This design was run with a modified .lib file in place of the original IHP SG13G2 PDK's. Gate delays, capacitances and power were changed (see the excerpt below), so these are not the results of the original IHP SG13G2. The PDK's .lef, .gds and wire RC files are unchanged.

==> src/rtl/dispense_inventory.sv <==
// Per-slot inventory keeper and four-phase dispense sequencer with service restock.
// Optional vend statistics counter enabled by defining DISPENSE_INVENTORY_STATS_EN.
module dispense_inventory #(
   parameter int NUM_ITEMS       = 8,
   parameter int CNT_W           = 4,
   parameter int INIT_COUNT      = 10,
   parameter int DISPENSE_CYCLES = 4
) (
   input  logic                 clk,
   input  logic                 rst,
   input  logic                 reduceInventory,
   input  logic [3:0]           curIndex,
   input  logic                 restock,
   input  logic [3:0]           restockIndex,
   input  logic [CNT_W-1:0]     restockQty,
   output logic                 reduceInventoryDone,
   output logic                 dispense,
   output logic [3:0]           dispenseIndex,
   output logic                 dispenseErr,
   output logic                 restockAck,
   output logic [NUM_ITEMS-1:0] soldOut,
   output logic [15:0]          totalVends
);

   localparam int CYC_W = (DISPENSE_CYCLES < 2) ? 1 : $clog2(DISPENSE_CYCLES + 1);
   localparam logic [CNT_W-1:0] INIT_CNT = CNT_W'(INIT_COUNT);
   localparam logic [4:0]       NUM_LIM  = 5'(NUM_ITEMS);

   typedef enum logic [1:0] {
      S_IDLE,
      S_CHECK,
      S_DISPENSE,
      S_DONE
   } state_t;

   state_t                          state_q, state_d;
   logic [3:0]                      idx_q, idx_d;
   logic [CYC_W-1:0]                cyc_q, cyc_d;
   logic [NUM_ITEMS-1:0][CNT_W-1:0] cnt_q, cnt_d;
   logic                            done_q, done_d;
   logic                            disp_q, disp_d;
   logic [3:0]                      disp_idx_q, disp_idx_d;
   logic                            err_q, err_d;
   logic                            ack_q, ack_d;
   logic [NUM_ITEMS-1:0]            sold_q, sold_d;

   logic [CNT_W-1:0]                sel_cnt;
   logic                            idx_ok;
   logic                            rs_ok;

   function automatic logic [CNT_W-1:0] sat_add(input logic [CNT_W-1:0] a,
                                                input logic [CNT_W-1:0] b);
      logic [CNT_W:0] s;
      s = {1'b0, a} + {1'b0, b};
      return s[CNT_W] ? '1 : s[CNT_W-1:0];
   endfunction

   assign idx_ok = ({1'b0, idx_q} < NUM_LIM);
   assign rs_ok  = ({1'b0, restockIndex} < NUM_LIM);

   // Mux by comparison so a 4-bit index never addresses past the slot array.
   always_comb begin
      sel_cnt = '0;
      for (int unsigned i = 0; i < NUM_ITEMS; i++) begin
         if (idx_q == 4'(i)) sel_cnt = cnt_q[i];
      end
   end

   always_comb begin
      state_d = state_q;
      idx_d   = idx_q;
      cyc_d   = cyc_q;
      cnt_d   = cnt_q;
      err_d   = 1'b0;
      ack_d   = 1'b0;

      unique case (state_q)
         S_IDLE: begin
            if (reduceInventory) begin
               idx_d   = curIndex;
               state_d = S_CHECK;
            end else if (restock && rs_ok) begin
               for (int unsigned i = 0; i < NUM_ITEMS; i++) begin
                  if (restockIndex == 4'(i)) cnt_d[i] = sat_add(cnt_q[i], restockQty);
               end
               ack_d = 1'b1;
            end
         end
         S_CHECK: begin
            if (!idx_ok || sel_cnt == '0) begin
               err_d   = 1'b1;
               state_d = S_DONE;
            end else begin
               for (int unsigned i = 0; i < NUM_ITEMS; i++) begin
                  if (idx_q == 4'(i)) cnt_d[i] = cnt_q[i] - CNT_W'(1);
               end
               cyc_d   = CYC_W'(DISPENSE_CYCLES);
               state_d = S_DISPENSE;
            end
         end
         S_DISPENSE: begin
            if (cyc_q <= CYC_W'(1)) begin
               state_d = S_DONE;
            end else begin
               cyc_d = cyc_q - CYC_W'(1);
            end
         end
         S_DONE: begin
            if (!reduceInventory) state_d = S_IDLE;
         end
         default: state_d = S_IDLE;
      endcase

      done_d     = (state_d == S_DONE);
      disp_d     = (state_d == S_DISPENSE);
      disp_idx_d = (state_d == S_DISPENSE) ? idx_d : '0;

      // Flags follow the registered counts, so they trail a count change by one cycle.
      for (int unsigned i = 0; i < NUM_ITEMS; i++) begin
         sold_d[i] = (cnt_q[i] == '0);
      end
   end

   always_ff @(posedge clk or negedge rst) begin
      if (!rst) begin
         state_q    <= S_IDLE;
         idx_q      <= '0;
         cyc_q      <= '0;
         cnt_q      <= {NUM_ITEMS{INIT_CNT}};
         done_q     <= 1'b0;
         disp_q     <= 1'b0;
         disp_idx_q <= '0;
         err_q      <= 1'b0;
         ack_q      <= 1'b0;
         sold_q     <= (INIT_COUNT == 0) ? '1 : '0;
      end else begin
         state_q    <= state_d;
         idx_q      <= idx_d;
         cyc_q      <= cyc_d;
         cnt_q      <= cnt_d;
         done_q     <= done_d;
         disp_q     <= disp_d;
         disp_idx_q <= disp_idx_d;
         err_q      <= err_d;
         ack_q      <= ack_d;
         sold_q     <= sold_d;
      end
   end

   assign reduceInventoryDone = done_q;
   assign dispense            = disp_q;
   assign dispenseIndex       = disp_idx_q;
   assign dispenseErr         = err_q;
   assign restockAck          = ack_q;
   assign soldOut             = sold_q;

`ifdef DISPENSE_INVENTORY_STATS_EN
   logic [15:0] vends_q;

   always_ff @(posedge clk or negedge rst) begin
      if (!rst) begin
         vends_q <= '0;
      end else if (state_q == S_CHECK && state_d == S_DISPENSE) begin
         vends_q <= vends_q + 16'd1;
      end
   end

   assign totalVends = vends_q;
`else
   assign totalVends = '0;
`endif

endmodule

==> config.mk <==
export PLATFORM = ihp-sg13g2
export DESIGN_NAME = dispense_inventory
export DESIGN_NICKNAME = d
export VERILOG_FILES = /design/src/rtl/dispense_inventory.sv
export SDC_FILE = /design/constraint.sdc
export NUM_CORES = 1
export LEC_CHECK = 0
export ABC_AREA = 1
export BUFFER_PORTS_ARGS = -buffer_cell sg13g2_buf_4
export CAP_MARGIN = 25
export CORE_MARGIN = 24
export CORE_UTILIZATION = 34
export CTS_BUF_LIST = sg13g2_buf_16
export CTS_CLUSTER_SIZE = 4
export DETAILED_ROUTE_END_ITERATION = 8
export GPL_ROUTABILITY_DRIVEN = 0
export GPL_TIMING_DRIVEN = 1
export LIB_FILES = /design/modified/sg13g2_stdcell_typ_1p20V_25C.lib
export PLACE_DENSITY = 0.47
export SYNTH_ARGS = -nofsm -noshare
export SYNTH_HDL_FRONTEND = slang
export SYNTH_SLANG_ARGS = --single-unit
==> constraint.sdc <==
create_clock -name clk -period 0.9 [get_ports clk]
set_input_delay 0.18 -clock clk [delete_from_list [all_inputs] [get_ports clk]]
set_output_delay 0.18 -clock clk [all_outputs]
set_load 0.005 [all_outputs]
==> ihp-sg13g2_excerpts/config.mk <==
# Excerpt of ihp-sg13g2/config.mk
# A value set with ?= is a default, which the design's own settings replace.
export DONT_USE_CELLS += \
sg13g2_lgcp_1 \
sg13g2_sighold \
sg13g2_slgcp_1 \
sg13g2_dfrbp_2
export IO_PLACER_V ?= Metal2
export IO_PLACER_H ?= Metal3
export MIN_ROUTING_LAYER    ?= Metal2
export MAX_ROUTING_LAYER    ?= Metal5
==> ihp-sg13g2_excerpts/tech.lef <==
# Excerpt of ihp-sg13g2/lef/sg13g2_tech.lef
LAYER Metal2
  TYPE ROUTING ;
  DIRECTION VERTICAL ;
  PITCH 0.48 ;
  WIDTH 0.20 ;
END Metal2
LAYER Metal3
  TYPE ROUTING ;
  DIRECTION HORIZONTAL ;
  PITCH 0.42 ;
  WIDTH 0.20 ;
END Metal3
LAYER Metal4
  TYPE ROUTING ;
  DIRECTION VERTICAL ;
  PITCH 0.48 ;
  WIDTH 0.20 ;
END Metal4
LAYER Metal5
  TYPE ROUTING ;
  DIRECTION HORIZONTAL ;
  PITCH 0.42 ;
  WIDTH 0.20 ;
END Metal5
# Excerpt of ihp-sg13g2/lef/sg13g2_stdcell.lef
SITE CoreSite
  CLASS CORE ;
  SIZE 0.48 BY 3.78 ;
END CoreSite
==> ihp-sg13g2_excerpts/setRC.tcl <==
# Excerpt of ihp-sg13g2/setRC.tcl
# Resistance in kohm and capacitance in pF, per um of wire. Final timing uses extracted values instead.
set_layer_rc -layer Metal2 -resistance 2.53519E-03 -capacitance 1.69121E-04
set_layer_rc -layer Metal3 -resistance 1.54329E-03 -capacitance 1.82832E-04
set_layer_rc -layer Metal4 -resistance 6.31424E-04 -capacitance 1.66454E-04
set_layer_rc -layer Metal5 -resistance 6.84051E-04 -capacitance 8.57431E-05
set_wire_rc -signal -resistance 2.07259E-03 -capacitance 1.73072E-04
set_wire_rc -clock -resistance 2.48603E-03 -capacitance 1.44812E-04
==> ihp-sg13g2_excerpts/modified/cells.lib <==
/* modified .lib: these are not the original PDK's values */
/* An excerpt, not the whole library; the values are the modified ones that the flow read. Cells:
   for some kinds of gate, the type with the most instances after synthesis (run 1). It also covers
   part of the worst setup path after layout (run 1). Delay tables are given for some arcs of that
   path, cut to the rows and columns near its slews and loads. Further tables are examples, with
   their first few index points only. Everything else is left out. */
/* /design/modified/sg13g2_stdcell_typ_1p20V_25C.lib (modified) */
library (sg13g2_stdcell_typ_1p20V_25C) {
  delay_model : table_lookup;
  capacitive_load_unit (1,pf);
  leakage_power_unit : "1pW";
  time_unit : "1ns";
  voltage_unit : "1V";
  nom_voltage : 1.2;
  power_lut_template (POWER_7x7ds1) {
    variable_1 : input_transition_time;
    variable_2 : total_output_net_capacitance;
  }
  lu_table_template (TIMING_DELAY_7x7ds1) {
    variable_1 : input_net_transition;
    variable_2 : total_output_net_capacitance;
  }
  power_lut_template (passive_POWER_7x1ds1) {
    variable_1 : input_transition_time;
  }
  cell (sg13g2_a21oi_1) {
    area : 9.072;
    cell_leakage_power : 75.5548;
    pin (Y) {
      direction : "output";
      function : "!((A1*A2)+B1)";
      timing () {
        related_pin : "A1";
        timing_sense : negative_unate;
        timing_type : combinational;
        cell_rise (TIMING_DELAY_7x7ds1) {
          index_1 ("0.0186, 0.0966");
          index_2 ("0.001, 0.0234");
          values ( \
            "0.0342444, 0.130453", \
            "0.0530329, 0.154148" \
          );
        }
      }
    }
    pin (A1) {
      direction : "input";
      capacitance : 0.00283308;
    }
    pin (A2) {
      direction : "input";
      capacitance : 0.00286652;
    }
    pin (B1) {
      direction : "input";
      capacitance : 0.00270559;
    }
  }
  cell (sg13g2_and2_1) {
    area : 9.072;
    cell_leakage_power : 114.216;
    pin (X) {
      direction : "output";
      function : "(A*B)";
      timing () {
        related_pin : "A";
        timing_sense : positive_unate;
        timing_type : combinational;
        cell_fall (TIMING_DELAY_7x7ds1) {
          index_1 ("0.0186, 0.0966, 0.174");
          index_2 ("0.001, 0.0234, 0.039");
          values ( \
            "0.0343921, 0.0685018, 0.0898054", \
            "0.0548619, 0.0898219, 0.111212", \
            "0.0676203, 0.103558, 0.125074" \
          );
        }
      }
    }
    pin (A) {
      direction : "input";
      capacitance : 0.00256799;
    }
    pin (B) {
      direction : "input";
      capacitance : 0.00256148;
    }
  }
  cell (sg13g2_buf_1) {
    area : 7.2576;
    cell_leakage_power : 79.4282;
    pin (X) {
      direction : "output";
      function : "A";
    }
    pin (A) {
      direction : "input";
      capacitance : 0.00208232;
    }
  }
  cell (sg13g2_buf_8) {
    area : 23.5872;
    pin (X) {
      direction : "output";
      function : "A";
      timing () {
        related_pin : "A";
        timing_sense : positive_unate;
        timing_type : combinational;
        cell_fall (TIMING_DELAY_7x7ds1) {
          index_1 ("0.0186, 0.0966, 0.174");
          index_2 ("0.001, 0.1872");
          values ( \
            "0.0535847, 0.109296", \
            "0.0851683, 0.141908", \
            "0.106196, 0.164776" \
          );
        }
      }
    }
    pin (A) {
      direction : "input";
      capacitance : 0.00788052;
    }
  }
  cell (sg13g2_dfrbpq_1) {
    area : 48.9888;
    cell_leakage_power : 296.099;
    pin (Q) {
      direction : "output";
      function : "IQ";
      timing () {
        related_pin : "CLK";
        timing_sense : non_unate;
        timing_type : rising_edge;
        cell_fall (TIMING_DELAY_7x7ds1) {
          index_1 ("0.0186, 0.0966, 0.174");
          index_2 ("0.001, 0.0234");
          values ( \
            "0.0863996, 0.117106", \
            "0.107461, 0.138238", \
            "0.121619, 0.15238" \
          );
        }
      }
    }
    pin (CLK) {
      direction : "input";
      capacitance : 0.00332362;
      internal_power () {
        rise_power (passive_POWER_7x1ds1) {
          index_1 ("0.0186, 0.0966");
          values ( \
            "0.00883744, 0.0085284" \
          );
        }
      }
    }
    pin (D) {
      direction : "input";
      capacitance : 0.00170354;
    }
    pin (RESET_B) {
      direction : "input";
      capacitance : 0.00610399;
    }
    ff (IQ,IQN) {
      clear : "RESET_B'";
      clocked_on : "CLK";
      next_state : "D";
    }
  }
  cell (sg13g2_inv_1) {
    area : 5.4432;
    cell_leakage_power : 54.1828;
    pin (Y) {
      direction : "output";
      function : "!(A)";
      timing () {
        related_pin : "A";
        timing_sense : negative_unate;
        timing_type : combinational;
        cell_rise (TIMING_DELAY_7x7ds1) {
          index_1 ("0.0186, 0.0966, 0.174");
          index_2 ("0.001, 0.0234, 0.039");
          values ( \
            "0.0117219, 0.0483912, 0.0730381", \
            "0.022705, 0.072606, 0.0982349", \
            "0.0281918, 0.0917871, 0.120405" \
          );
        }
      }
    }
    pin (A) {
      direction : "input";
      capacitance : 0.00252336;
    }
  }
  cell (sg13g2_nand2_1) {
    area : 7.2576;
    cell_leakage_power : 47.1224;
    pin (Y) {
      direction : "output";
      function : "!(A*B)";
      internal_power () {
        related_pin : "B";
        rise_power (POWER_7x7ds1) {
          index_1 ("0.0186, 0.0966");
          index_2 ("0.001, 0.0234, 0.039");
          values ( \
            "0.00232096, 0.00249651, 0.00246714", \
            "0.00213945, 0.00233454, 0.00234072" \
          );
        }
      }
    }
    pin (A) {
      direction : "input";
      capacitance : 0.00317452;
    }
    pin (B) {
      direction : "input";
      capacitance : 0.00327593;
    }
  }
  cell (sg13g2_nand2_2) {
    area : 10.8864;
    pin (Y) {
      direction : "output";
      function : "!(A*B)";
      timing () {
        related_pin : "A";
        timing_sense : negative_unate;
        timing_type : combinational;
        cell_fall (TIMING_DELAY_7x7ds1) {
          index_1 ("0.0186, 0.0966");
          index_2 ("0.001, 0.0468, 0.078");
          values ( \
            "0.016933, 0.0783771, 0.118941", \
            "0.0296852, 0.10363, 0.144687" \
          );
        }
      }
    }
    pin (A) {
      direction : "input";
      capacitance : 0.00615078;
    }
    pin (B) {
      direction : "input";
      capacitance : 0.00628444;
    }
  }
  cell (sg13g2_nor2_1) {
    area : 7.2576;
    cell_leakage_power : 41.4618;
    pin (Y) {
      direction : "output";
      function : "!(A+B)";
      internal_power () {
        related_pin : "B";
        rise_power (POWER_7x7ds1) {
          index_1 ("0.0186, 0.0966");
          index_2 ("0.001, 0.0234, 0.039");
          values ( \
            "0.00141704, 0.00168208, 0.00168367", \
            "0.00136412, 0.0015214, 0.00154393" \
          );
        }
      }
    }
    pin (A) {
      direction : "input";
      capacitance : 0.00264539;
    }
    pin (B) {
      direction : "input";
      capacitance : 0.00253958;
    }
  }
  cell (sg13g2_nor2b_2) {
    area : 12.7008;
    pin (Y) {
      direction : "output";
      function : "!(A+!B_N)";
      timing () {
        related_pin : "A";
        timing_sense : negative_unate;
        timing_type : combinational;
        cell_fall (TIMING_DELAY_7x7ds1) {
          index_1 ("0.0186, 0.0966");
          index_2 ("0.001, 0.0468");
          values ( \
            "0.0122318, 0.0464893", \
            "0.0239703, 0.0746713" \
          );
        }
      }
    }
    pin (A) {
      direction : "input";
      capacitance : 0.00493434;
    }
    pin (B_N) {
      direction : "input";
      capacitance : 0.00233201;
    }
  }
  cell (sg13g2_nor3_1) {
    area : 9.072;
    pin (Y) {
      direction : "output";
      function : "!(A+B+C)";
      timing () {
        related_pin : "A";
        timing_sense : negative_unate;
        timing_type : combinational;
        cell_rise (TIMING_DELAY_7x7ds1) {
          index_1 ("0.0186, 0.0966");
          index_2 ("0.001, 0.0234");
          values ( \
            "0.0468276, 0.168117", \
            "0.0624274, 0.18482" \
          );
        }
      }
    }
    pin (A) {
      direction : "input";
      capacitance : 0.00261955;
    }
    pin (B) {
      direction : "input";
      capacitance : 0.00262937;
    }
    pin (C) {
      direction : "input";
      capacitance : 0.00252192;
    }
  }
  cell (sg13g2_o21ai_1) {
    area : 9.072;
    cell_leakage_power : 106.378;
    pin (Y) {
      direction : "output";
      function : "!((A1+A2)*B1)";
      timing () {
        related_pin : "A1";
        timing_sense : negative_unate;
        timing_type : combinational;
        cell_rise (TIMING_DELAY_7x7ds1) {
          index_1 ("0.0186, 0.0966");
          index_2 ("0.001, 0.0234, 0.039");
          values ( \
            "0.0507995, 0.169957, 0.251548", \
            "0.0724647, 0.194584, 0.276391" \
          );
        }
      }
    }
    pin (A1) {
      direction : "input";
      capacitance : 0.00310183;
    }
    pin (A2) {
      direction : "input";
      capacitance : 0.00307335;
    }
    pin (B1) {
      direction : "input";
      capacitance : 0.00295286;
    }
  }
  cell (sg13g2_tielo) {
    area : 7.2576;
    cell_leakage_power : 55.5341;
    pin (L_LO) {
      direction : "output";
      function : "0";
    }
  }
  cell (sg13g2_xnor2_1) {
    area : 14.5152;
    cell_leakage_power : 101.279;
    pin (Y) {
      direction : "output";
      function : "!(A^B)";
      timing () {
        related_pin : "A";
        timing_sense : non_unate;
        timing_type : combinational;
        cell_rise (TIMING_DELAY_7x7ds1) {
          index_1 ("0.0186, 0.0966");
          index_2 ("0.001, 0.0234");
          values ( \
            "0.0543961, 0.186415", \
            "0.0819378, 0.218583" \
          );
        }
      }
    }
    pin (A) {
      direction : "input";
      capacitance : 0.00528448;
    }
    pin (B) {
      direction : "input";
      capacitance : 0.00478301;
    }
  }
}
# results with the modified .lib
# Yosys cells after proc, flatten, opt, wreduce, memory -nomap -nowiden
# Index checks and enable logic that the tools add are counted.
classes:
  order_cmp: 3
  reduce_logical: 26
  n_mux: 52
  add_sub_neg: 17
  eq_ne: 39
ops:
  columns: ["cell", "count"]
  rows:
  - ["4-bit two-way mux", 35]
  - ["32-bit two-way mux", 3]
  - ["32-bit case mux with 2 select lines", 1]
  - ["6-bit AND reduction", 8]
  - ["4-bit logical NOT", 11]
  - ["4-bit by 4-bit adder with 5-bit output", 8]
  - ["2-bit != test (second input constant)", 20]
  - ["4-bit by 3-bit equality test with 1-bit output (second input constant)", 8]
  - ["4-bit by 1-bit subtractor with 4-bit output (second input constant)", 8]
  - ["4-bit by 2-bit equality test with 1-bit output (second input constant)", 4]
  - ["2-bit equality test (second input constant)", 4]
  - ["4-bit by 1-bit equality test with 1-bit output (second input constant)", 2]
  - ["4-bit less-than comparator (second input constant)", 2]
  - ["2-bit case mux with 4 select lines", 1]
  - ["1-bit two-way mux", 6]
  - ["2-bit two-way mux", 3]
  - ["3-bit two-way mux", 2]
  - ["3-bit case mux with 2 select lines", 1]
  - ["2-bit nonzero test", 2]
  - ["3-bit by 1-bit less-or-equal comparator with 1-bit output (second input constant)", 1]
  - ["3-bit AND reduction", 1]
  - ["3-bit by 1-bit subtractor with 3-bit output (second input constant)", 1]
  - ["2-bit by 1-bit equality test with 1-bit output (second input constant)", 1]
  - ["2-bit logical NOT", 1]
  - ["3 further kinds", 3]
totals:
  regBits: 57
  elab_cells: 154
  in_bits: 16
  output_inout_bits: 32

# Logic depth before layout (Yosys ltp)
# Gate-level depths: netlist (run 1).
depth:
  word_depth: 15
  ltp_mapped: 14
  depth_no_buf: 13

# Worst setup path before layout (run 1)
# No wires, ideal clock.
synth_path:
  path_kind: "in2reg"
  from: "input port restockQty[2]"
  to: "register cnt_q[6] (netlist bit)"
  setup_time_ps: 65
  arrival_time_ps: 618
  n_path_buf: 2
  required_ps: 835
  path_slack_ps: 217
  stages: 9
  cell_sequence: "buf_2 -> buf_2 -> nand2_1 -> nor2b_1 -> xnor2_1 -> nor3_1 -> nor2_1 -> nand2_1 -> nand2_1"
synth_between:
  elab_chain_len: 6
synth_rtl:
  columns: ["item", "line_no", "text"]
  rows:
  - ["start, declared", "15", "input logic [CNT_W-1:0] restockQty,"]
  - ["4-bit by 4-bit adder with 5-bit output", "54", "s = {1'b0, a} + {1'b0, b};"]
  - ["4-bit two-way mux", "55", "return s[CNT_W] ? '1 : s[CNT_W-1:0];"]
  - ["4-bit two-way mux", "84", "if (restockIndex == 4'(i)) cnt_d[i] = sat_add(cnt_q[i], restockQty);"]
  - ["32-bit two-way mux", "82", "end else if (restock && rs_ok) begin"]
  - ["32-bit two-way mux", "79", "if (reduceInventory) begin"]
  - ["32-bit case mux with 2 select lines", "77", "unique case (state_q)"]
  - ["end signal, assigned", "129", "cnt_q <= {NUM_ITEMS{INIT_CNT}};"]
  - ["end signal, assigned", "140", "cnt_q <= cnt_d;"]
  - ["end, declared", "39", "logic [NUM_ITEMS-1:0][CNT_W-1:0] cnt_q, cnt_d;"]
# Every way passes these cells. The select of a mux whose other input is x is not followed.
# A chain may end at the register's enable or synchronous reset.

# Worst setup path after layout (run 1)
layout_path:
  from: "register cnt_q[16] (netlist bit)"
  to: "register disp_idx_q[0], in the netlist dispenseIndex[0]"
layout_between:
  elab_chain_len: 10
layout_rtl:
  columns: ["item", "line_no", "text"]
  rows:
  - ["4-bit two-way mux (4 in a row)", "65", "if (idx_q == 4'(i)) sel_cnt = cnt_q[i];"]
  - ["4-bit logical NOT", "90", "if (!idx_ok || sel_cnt == '0) begin"]
  - ["1-bit logical OR", "90", null]
  - ["1-bit two-way mux", "90", null]
  - ["2-bit case mux with 4 select lines", "77", null]
  - ["via state_d[0]", "36", "state_t state_q, state_d;"]
  - ["2-bit equality test", "116", "disp_idx_d = (state_d == S_DISPENSE) ? idx_d : '0;"]
  - ["4-bit two-way mux", "116", null]
  - ["via disp_idx_d[0]", "42", "logic [3:0] disp_idx_q, disp_idx_d;"]
  - ["end signal, assigned", "143", "disp_idx_q <= disp_idx_d;"]
  - ["end, declared", "42", null]
# The timed path passes the listed nets, and every way through them passes these cells.

# Cells and area after synthesis (run 1), for the excerpt's cell types
synth_cell_usage:
  columns: ["lib_cell", "count", "area_um2"]
  rows:
  - ["nand2_1", 159, 1154.0]
  - ["nor2_1", 115, 834.6]
  - ["inv_1", 67, 364.7]
  - ["dfrbpq_1", 57, 2792.4]
  - ["a21oi_1", 41, 372.0]
  - ["nor3_1", 28, 254.0]
  - ["xnor2_1", 22, 319.3]
  - ["o21ai_1", 22, 199.6]
  - ["buf_1", 20, 145.2]
  - ["and2_1", 16, 145.2]
  - ["nor2b_2", 5, 63.5]
  - ["nand2_2", 4, 43.5]
  - ["buf_8", 3, 70.8]
  - ["tielo", 1, 7.3]
  - ["types not in the excerpt (11)", 105, 1026.9]
  - ["total", 665, 7792.8]

# Slew, load and delay along the final worst setup path (run 1)
# Loads are pin plus wire capacitance. Wire resistance can move a delay away from a plain table lookup.
layout_path_start:
  path_kind: "reg2reg"
  launch_clock_arrival_ns: 0.1712
layout_path_arcs:
  columns: ["lib_cell", "arc", "edge_in_out", "wire_delay_in_ns", "in_slew_ns", "fanout", "load_cap_pF", "cell_delay_ns"]
  rows:
  - ["dfrbpq_1", "CLK -> Q", "rise -> fall", 0.0000, 0.0197, 2, 0.0071, 0.0950]
  - ["inv_1", "A -> Y", "fall -> rise", 0.0001, 0.0173, 2, 0.0130, 0.0310]
  - ["nand2_2", "A -> Y", "rise -> fall", 0.0001, 0.0333, 3, 0.0129, 0.0358]
  - ["nor3_2", "A -> Y", "fall -> rise", 0.0001, 0.0309, 2, 0.0197, 0.0959]
  - ["nor2_1", "B -> Y", "rise -> fall", 0.0006, 0.0940, 1, 0.0041, 0.0323]
  - ["nor3_1", "A -> Y", "fall -> rise", 0.0000, 0.0207, 1, 0.0051, 0.0693]
  - ["nand3_1", "A -> Y", "rise -> fall", 0.0000, 0.0610, 4, 0.0205, 0.1107]
  - ["buf_8", "A -> X", "fall -> fall", 0.0003, 0.1152, 6, 0.0308, 0.0992]
  - ["nand3_1", "A -> Y", "fall -> rise", 0.0008, 0.0253, 3, 0.0125, 0.0373]
  - ["nor2b_2", "A -> Y", "rise -> fall", 0.0001, 0.0432, 1, 0.0101, 0.0237]
  - ["buf_8", "A -> X", "fall -> fall", 0.0001, 0.0199, 8, 0.0440, 0.0667]
  - ["and2_1", "A -> X", "fall -> fall", 0.0007, 0.0262, 1, 0.0068, 0.0453]
layout_capture:
  arrival_time_ns: 0.9164
  required_ns: 1.0027
  path_slack_ns: 0.0863

# results with the modified .lib
==> impl_metrics.env, run 1 <==
export IMPL_post_synth_cell_area_avg_sq_um=11.72
export IMPL_syn_inst=665
export IMPL_max_cap_viol_count=0
export IMPL_num_nets_final=751
export IMPL_timing_final_crit_share_pct=90.41
export IMPL_post_route_util_pct=41.42
export IMPL_required_ps=1000
export IMPL_cp_end_kind="flop"
export IMPL_grt_use_metal3_pct=10.18
export IMPL_drt_initial_drc_count=228
export IMPL_clk_pin_slew_worst_paths_ps=20
export IMPL_reg2reg_slack_ps=90
export IMPL_drt_first_pass_iters=4
export IMPL_max_freq_ghz=1.229
export IMPL_total_power_mw=11.79
export IMPL_hp_class="in -> reg"
export IMPL_ir_drop_v=0.01884
export IMPL_p_per_area_nw_per_um2=1278
export IMPL_critical_path_class="reg -> reg"
export IMPL_design_area_sq_um=9232
export IMPL_worst_clock_skew_ps=8.450
export IMPL_grtUsagemetal4_pct=0
export IMPL_synth_ff_type="dfrbpq_1"
export IMPL_cp_max_fo=8
export IMPL_detailroute_via_count=4101
export IMPL_antenna_found_initial=0
export IMPL_fillers=1426
export IMPL_placed_cells=707
export IMPL_slew_headroom_pct=90.56
export IMPL_drive_above_1_share_pct=13.78
export IMPL_pin_count=48
export IMPL_placed_cell_area_sq_um=8317
export IMPL_hpwlAfterDp_um=13000
export IMPL_clock_sinks=57
export IMPL_setup_violations=0
export IMPL_synth_seq_cells=57
export IMPL_cts_tree="done"
export IMPL_die_area_sq_um=39760
export IMPL_synth_area_leader_cell="dfrbpq_1"
export IMPL_instances_no_fill=740
export IMPL_die_x_um=199.4
export IMPL_clk_path_buf_depth=2
export IMPL_clock_latency_ps=170
export IMPL_grt_max_degree=17
export IMPL_taps=0
export IMPL_start_util_pct=34.96
export IMPL_grt_first_pass_wirelength_um=26100
export IMPL_top_usage_layer="Metal2"
export IMPL_grt_overflow_total=0
export IMPL_finalHoldViolCount=0
export IMPL_htree_levels=4
export IMPL_drv_fanout=1
export IMPL_synth_area_top_cells="dfrbpq_1, nand2_1, nor2_1"
export IMPL_reg2regPathDepth=11
export IMPL_core_rowCount=39
export IMPL_cts_buffers=17
export IMPL_syn_to_final_growth_pct=18.46
export IMPL_startpoint_type="flop"
export IMPL_vias_per_cell=5.542
export IMPL_syn_cell_area_sq_um=7793
export IMPL_fin_crit_ps=813.7
export IMPL_drt_total_wl_um=16430
export IMPL_worstMarginPinSlew_ps=236.8
export IMPL_p_leak_nw=787.5
export IMPL_postRouteAntennaNets=0
export IMPL_clock_tree_root_cell="buf_16"
export IMPL_die_h_um=199.4
export IMPL_n_antenna_cell=0
export IMPL_min_from="curIndex[3]"
export IMPL_io_buffers=31
export IMPL_grt_pass1_vias=4178
export IMPL_r2r_start="cnt_q[16]"
export IMPL_yosysSeqAreaShare_pct=35.83
export IMPL_maxSlewViolCount=0
export IMPL_ys_warn_count=1
export IMPL_setup_tns_ps=0
export IMPL_synth_cell_types=25
export IMPL_status="complete, but fails checks"
export IMPL_yosysTopAreaCellShare_pct=35.83
export IMPL_drt_wirelength_per_cell_um=22.20
export IMPL_core_area_sq_um=22290
export IMPL_rsz0062_at_grt="no"
export IMPL_violations="fanout limit"
export IMPL_reg2reg_to="dispenseIndex[0]"
export IMPL_hold_path_depth=3
export IMPL_holdPathEnd="idx_q[3]"
export IMPL_synth_most_common_cell="nand2_1"
export IMPL_synth_common_cells="nand2_1, nor2_1, inv_1"
export IMPL_grt_use_metal2_pct=13.54
export IMPL_grt_total_usage_pct=5.852
export IMPL_drc_errors=0
export IMPL_arrival_ps=920
## registers in the layout, summed over array words and instances, names as in the netlist
register	cells
dispense	1
soldOut	8
dispenseErr	1
restockAck	1
cyc_q	3
reduceInventoryDone	1
state_q	2
dispenseIndex	4
cnt_q	32
idx_q	4
## placed cells by master (no fill, tap or decap)
cell / count
nand3_1: 16
a221oi_1: 3
nand2_2: 5
a22oi_1: 2
and2_1: 16
inv_2: 6
buf_8: 5
o21ai_1: 22
nor3_2: 3
nor3_1: 27
nor2_1: 115
dfrbpq_2: 4
buf_16: 17
nor2b_1: 28
nor2_2: 13
xnor2_1: 22
buf_4: 32
inv_1: 73
buf_1: 30
nand3b_1: 4
nand2b_1: 12
nor2b_2: 5
tielo: 16
a21oi_1: 41
nand2_1: 158
buf_2: 12
dfrbpq_1: 53
## area by class of cell
cell class                      count  area (sq um)  share of cell area, %
Clock buffer                       17         771.1                  8.353
Clock inverter                      7         38.10                 0.4127
Timing Repair Buffer               79         909.0                  9.847
Multi-Input combinational cell    492          4195                  45.44
Inverter                           72         402.8                  4.363
Tie cell                           16         116.1                  1.258
Sequential cell                    57          2800                  30.33
## logic make-up after synthesis
group | Yosys count | share of synthesized area (%)
AOI/OAI and AO/OA | 68 | 8.171
xor gates and xnor gates | 22 | 4.098
DFF | 57 | 35.83
buffers and inverters | 115 | 10.38
other | 1 | 0.09313
and+or+nand+nor | 402 | 41.42
## timing repair
action,CTS,global route
setup buffers,0,9
hold buffers,0,0
setup endpoints to repair,0,25
resized for setup,0,8
## how the worst max path moves through the flow
stage | to | depth (start not counted) | from
after detailed placement | dispenseIndex[0] | 12 | idx_q[0]
after global routing | cnt_q[23] | 10 | idx_q[3]
after CTS | cnt_q[21] | 11 | cnt_q[28]
final | dispenseIndex[0] | 11 | cnt_q[16]
after global placement | cnt_q[21] | 11 | cnt_q[28]
after floorplan | cnt_q[6] | 9 | restockQty[2]
## metrics by stage
| stage | setup slack [ps] | hold WS, ps |
|---|---|---|
| after floorplan | 217.0 | 151.7 |
| after global placement | 52.31 | 161.8 |
| after detailed placement | 46.65 | 165.4 |
| after CTS | 37.01 | 111.4 |
| after global routing | 0.5130 | 116.3 |
| final | 86.27 | 132.8 |
## per-layer routing
layer / wire length [um] / vias up
Metal1: - / 2206
Metal2: 7925 / 1817
Metal3: 7917 / 76
Metal4: 547 / 2
Metal5: 36 / -
## critical path, stage by stage, from the launching register on
cell	delay, ps
dfrbpq_1	90
inv_1	30
nand2_2	40
nor3_2	100
nor2_1	30
nor3_1	70
nand3_1	110
buf_8	100
nand3_1	40
nor2b_2	20
buf_8	70
and2_1	50
## power by group
part	switching (mW)	internal [mW]
Sequential	0.543	3.83
Combinational	2.72	1.78
Clock	1.05	1.87
Note: power is estimated with default switching activity, not from simulation.
==> run 2: changes to the inputs <==
Settings changed: PLACE_DENSITY 0.47 to unset.
# results with the modified .lib
==> run 2 against run 1 <==
The flow still finishes with violations (fanout limit). Wire length is 7.0% lower. Sequential power hardly changed. Via count is 1.1% lower. Sequential share of layout area is 0.26 points higher. Critical path type unchanged. Largest power group is now registers. Highest routed layer is now Metal4.
==> impl_metrics.env, run 2 (synthesis results as in run 1) <==
export IMPL_cp_end_kind="flop"
export IMPL_cpLargestDelayFamily="simple AND/OR/NAND/NOR gates"
export IMPL_setup_tns_ps=0
export IMPL_num_nets_final=748
export IMPL_clk_pin_slew_worst_paths_ps=20
export IMPL_seq_area_sq_um=2792
export IMPL_clk_path_buf_depth=2
export IMPL_drc_errors=0
export IMPL_max_freq_ghz=1.240
export IMPL_die_area_sq_um=39760
export IMPL_clock_latency_ps=170
export IMPL_p_leak_nw=793.5
export IMPL_finalHoldViolCount=0
export IMPL_wl_metal2_um=7721
export IMPL_io_buffers=31
export IMPL_status="complete, but fails checks"
export IMPL_start_util_pct=34.96
export IMPL_regMostFlops="cnt_q"
export IMPL_cp_slowest_cell="dfrbpq_1"
export IMPL_ir_drop_v=0.03142
export IMPL_pin_count=48
export IMPL_setup_violations=0
export IMPL_htree_levels=4
export IMPL_p_per_area_nw_per_um2=1278
export IMPL_drv_fanout=1
export IMPL_die_h_um=199.4
export IMPL_violations="fanout limit"
export IMPL_design_area_sq_um=9128
export IMPL_grt_max_degree=17
export IMPL_clock_tree_root_cell="buf_16"
export IMPL_multi_input_area_sq_um=4188
export IMPL_postCtsHoldBufs=0
export IMPL_detailroute_via_count=4054
export IMPL_rsz0062_at_grt="no"
export IMPL_final_common_cell="nand2_1"
export IMPL_drt_first_pass_iters=4
export IMPL_arrival_ps=910
export IMPL_drt_total_wl_um=15280
export IMPL_max_cap_viol_count=0
export IMPL_drt_initial_drc_count=216
export IMPL_n_antenna_cell=0
export IMPL_core_rowCount=39
export IMPL_fillers=1443
export IMPL_largest_register_ffs=32
export IMPL_antenna_found_initial=0
export IMPL_drive_above_1_share_pct=12.35
export IMPL_required_ps=1010
export IMPL_grt_first_pass_wirelength_um=24790
export IMPL_slew_headroom_pct=90.64
export IMPL_critical_path_class="reg -> reg"
export IMPL_taps=0
export IMPL_grt_total_usage_pct=5.407
export IMPL_placed_cell_area_sq_um=8263
export IMPL_path_common_cell="nand2_1"
export IMPL_fin_crit_ps=806.4
export IMPL_final_cell_mix="nand2_1, nor2_1, inv_1"
export IMPL_timing_final_crit_share_pct=89.60
export IMPL_wl_metal4_um=255
export IMPL_syn_to_final_growth_pct=17.14
export IMPL_vias_per_cell=5.501
export IMPL_cts_tree="done"
export IMPL_clock_sinks=57
export IMPL_critPathBufInv=4
export IMPL_grt_overflow_total=0
export IMPL_grt_pass1_vias=4113
export IMPL_postRouteAntennaNets=0
export IMPL_cts_buffers=17
export IMPL_hpwlAfterDp_um=12140
export IMPL_maxSlewViolCount=0
export IMPL_die_x_um=199.4
export IMPL_drt_wirelength_per_cell_um=20.73
export IMPL_worstMarginPinSlew_ps=234.6
export IMPL_startpoint_type="flop"
export IMPL_cpPeakStageDelay_ps=120
export IMPL_hp_class="in -> reg"
export IMPL_cp_cell_sequence="inv_1 > nor2_2 > nand3_1 > nand2_1 > nand2_1 > nor2_1 > nand3_1 > buf_1 > nand3_1 > buf_4 > buf_1 > nand2_1 > nand2_1"
export IMPL_core_area_sq_um=22290
export IMPL_worst_clock_skew_ps=9.612
export IMPL_cp_max_fo=6
export IMPL_dr_wl_metal3_um=7302
run 2: path summary, 6_finish.rpt:
path	cells after the start	start	end	slack, ps
setup / recovery	13	cnt_q[1]	cnt_q[20]	90
hold / removal	3	curIndex[2]	idx_q[2]	130
setup reg to reg	13	cnt_q[1]	cnt_q[20]	90
hold reg to reg	2	cnt_q[11]	cnt_q[11]	170
max in group asynchronous	3	rst	soldOut[1]	490
min in group asynchronous	1	rst	idx_q[3]	160
run 2: per-layer routing:
layer	global-route usage (%)	vias up	part of all wire [%]
Metal1	-	2201	-
Metal2	12.72	1798	51
Metal3	9.246	55	48
Metal4	0	0	1.7
Metal5	0	-	0
run 2: final cells by class:
cell class,instances,area share [%]
inverters,72,4.393
clock inverters,7,0.4174
repair buffers,76,9.004
multi-input cells,492,45.88
clock buffers,17,8.448
tie cells,16,1.272
flip-flops and latches,57,30.59
run 2: where the power goes:
| part | total, mW | switching [mW] | internal, mW |
|---|---|---|---|
| Clock | 2.89 | 1.02 | 1.87 |
| Sequential | 4.41 | 0.589 | 3.82 |
| Combinational | 4.37 | 2.65 | 1.72 |
run 2: worst min-delay path, cell delays in order:
cell     delay (ps)
buf_4            50
nor2_1           30
a21oi_1          30
run 2: repair_timing:
| item | CTS | global route |
|---|---|---|
| resized for setup | 0 | 1 |
| setup buffers | 0 | 5 |
| endpoints found under the hold margin | 0 | 0 |
| endpoints found under the setup margin | 0 | 11 |
run 2: per-stage QoR:
step / instances / util, % / power [mW] / setup slack [ps] / hold WS, ps
global placement: 708 / 37.07 / 8.660 / 57.94 / 169.8
floorplan: 680 / - / 7.728 / 217.0 / 151.7
CTS: 732 / 40.70 / 11.65 / 71.25 / 107.3
global route: 737 / 40.95 / 12.57 / 3.488 / 118.2
finish: 737 / 40.95 / 11.67 / 93.59 / 134.4
detailed placement: 708 / 37.07 / 8.679 / 61.01 / 166.9
==> run 3: changes to the inputs <==
Settings changed: CORE_UTILIZATION 34 to 55, PLACE_DENSITY set to 0.76.
# results with the modified .lib
==> run 3 against run 2 <==
The flow still finishes with violations (fanout limit). Die area fell by 30%. Register-to-register slack barely moved. Non-clock buffer count fell by 5. Utilization rose by 27 points. Highest routed layer unchanged.
==> impl_metrics.env, run 3 (synthesis results as in run 1) <==
export IMPL_p_int_mw=7.410
export IMPL_pwr_share_clk_pct=24.5
export IMPL_die_area_sq_um=27900
export IMPL_setup_tns_ps=0
export IMPL_reg2reg_to="dispenseIndex[3]"
export IMPL_arrival_ps=900
export IMPL_fillers=682
export IMPL_detailroute_via_count=4159
export IMPL_core_area_sq_um=13440
export IMPL_post_route_util_pct=67.98
export IMPL_critical_path_class="reg -> reg"
export IMPL_fin_crit_ps=798.2
export IMPL_grt_max_degree=17
export IMPL_htree_levels=4
export IMPL_cp_max_fo=8
export IMPL_drt_total_wl_um=15070
export IMPL_ir_drop_v=0.04900
export IMPL_setup_violations=0
export IMPL_clock_latency_ps=170
export IMPL_io_buffers=31
export IMPL_drive_above_1_share_pct=12.70
export IMPL_cpPeakStageDelay_ps=110
export IMPL_core_rowCount=30
export IMPL_hp_class="in -> reg"
export IMPL_rsz0062_at_grt="yes"
export IMPL_max_freq_ghz=1.253
export IMPL_placed_cells=702
export IMPL_n_antenna_cell=0
export IMPL_startpoint="idx_q[2]"
export IMPL_syn_to_final_growth_pct=17.28
export IMPL_vias_per_cell=5.682
export IMPL_cp_cell_sequence="nor2_2 > nand2_2 > nor2_1 > nor2_1 > nand2_1 > nor2_1 > nand3_1 > buf_4 > nand3_1 > nor2b_2 > and2_1"
export IMPL_clk_path_buf_depth=2
export IMPL_antenna_found_initial=0
export IMPL_clock_tree_root_cell="buf_16"
export IMPL_hpwlAfterDp_um=11590
export IMPL_startpoint_type="flop"
export IMPL_drt_initial_drc_count=324
export IMPL_design_area_sq_um=9139
export IMPL_largest_register_ffs=32
export IMPL_path_common_cell="nor2_1"
export IMPL_worst_clock_skew_ps=5.214
export IMPL_cp_end_kind="flop"
export IMPL_regMostFlops="cnt_q"
export IMPL_grt_pass1_vias=4088
export IMPL_slew_headroom_pct=91.11
export IMPL_clk_pin_slew_worst_paths_ps=20
export IMPL_finalHoldViolCount=0
export IMPL_cp_slowest_cell="dfrbpq_1"
export IMPL_cts_buffers=17
export IMPL_clock_sinks=57
export IMPL_drv_fanout=1
export IMPL_final_common_cell="nand2_1"
export IMPL_grt_first_pass_wirelength_um=24660
export IMPL_grt_overflow_total=0
export IMPL_r2r_start="idx_q[2]"
export IMPL_cp_endpoint="dispenseIndex[3]"
export IMPL_postCtsHoldBufs=0
export IMPL_cts_tree="done"
export IMPL_timing_final_crit_share_pct=88.69
export IMPL_p_seq_share_pct=37.9
export IMPL_postRouteAntennaNets=0
export IMPL_die_x_um=167.0
export IMPL_placed_cell_area_sq_um=8257
export IMPL_p_per_area_nw_per_um2=1281
export IMPL_num_nets_final=743
export IMPL_worstMarginPinSlew_ps=222.9
export IMPL_start_util_pct=57.96
export IMPL_drt_wirelength_per_cell_um=20.58
export IMPL_taps=0
export IMPL_instances_no_fill=732
export IMPL_reg2regPathDepth=11
export IMPL_pin_count=48
export IMPL_p_leak_nw=274.7
export IMPL_grt_total_usage_pct=7.487
export IMPL_max_cap_viol_count=0
export IMPL_drc_errors=0
export IMPL_critPathBufInv=1
export IMPL_final_cell_mix="nand2_1, nor2_1, inv_1"
export IMPL_status="complete, but fails checks"
export IMPL_violations="fanout limit"
export IMPL_p_sw_share_pct=36.69
export IMPL_maxSlewViolCount=0
export IMPL_cp_depth=11
export IMPL_combPwrFrac_pct=37.6
export IMPL_reg2reg_slack_ps=100
export IMPL_die_h_um=167.0
export IMPL_drt_first_pass_iters=4
export IMPL_required_ps=1000
export IMPL_p_sw_mw=4.294
export IMPL_cpLargestDelayFamily="simple AND/OR/NAND/NOR gates"
-- run 3: layer usage --
layer / vias to the layer above / track usage (%) / wire [um]
Metal2: 1855 / 18.92 / 7871
Metal4: 0 / 0 / 632
Metal5: - / 0 / 0
Metal1: 2199 / - / -
Metal3: 105 / 11.81 / 6563
-- run 3: timing repair --
action | in CTS | in global routing
setup buffers | 0 | 6
setup endpoints to repair | 0 | 13
resized for setup | 0 | 5
hold endpoints to repair | 0 | 0
-- run 3: worst min-delay path: cells and delay by family --
kind | cells | cell delay (ps)
buffers and inverters | 1 | 50
AOI/OAI and AO/OA | 1 | 30
and+or+nand+nor | 1 | 30
-- run 3: worst min-delay path by stage --
stage                     start         to  depth (start not counted)
floorplan             cnt_q[11]  cnt_q[11]                          2
global placement      cnt_q[11]  cnt_q[11]                          2
CTS                 curIndex[1]   idx_q[1]                          3
finish              curIndex[1]   idx_q[1]                          3
detailed placement    cnt_q[11]  cnt_q[11]                          2
global route        curIndex[1]   idx_q[1]                          3
-- run 3: power groups by stage --
| stage | Clock [mW] | Combinational (mW) | Sequential, mW |
|---|---|---|---|
| after detailed placement | 0 | 4.23 | 4.43 |
| final | 2.86 | 4.41 | 4.43 |
| after global routing | 3.02 | 5.03 | 4.55 |
| after global placement | 0 | 4.11 | 4.40 |
| after floorplan | 0 | 3.53 | 4.20 |
| after CTS | 2.92 | 4.29 | 4.43 |
-- run 3: through the flow --
| stage | hold WS [ps] | power (mW) | worst slack, ps |
|---|---|---|---|
| after floorplan | 151.7 | 7.728 | 217.0 |
| after global placement | 162.6 | 8.513 | 78.53 |
| after detailed placement | 166.1 | 8.664 | 65.78 |
| after CTS | 121.4 | 11.63 | 93.00 |
| after global routing | 110.2 | 12.60 | -0.7041 |
| final | 138.6 | 11.70 | 101.8 |
-- run 3: area by class of cell --
type | instances | area, sq um | area share [%]
Inverter | 72 | 401.0 | 4.388
Sequential cell | 57 | 2794 | 30.57
Tie cell | 16 | 116.1 | 1.271
Clock inverter | 7 | 38.10 | 0.4169
Clock buffer | 17 | 771.1 | 8.438
Multi-Input combinational cell | 492 | 4197 | 45.92
Timing Repair Buffer | 71 | 821.9 | 8.993
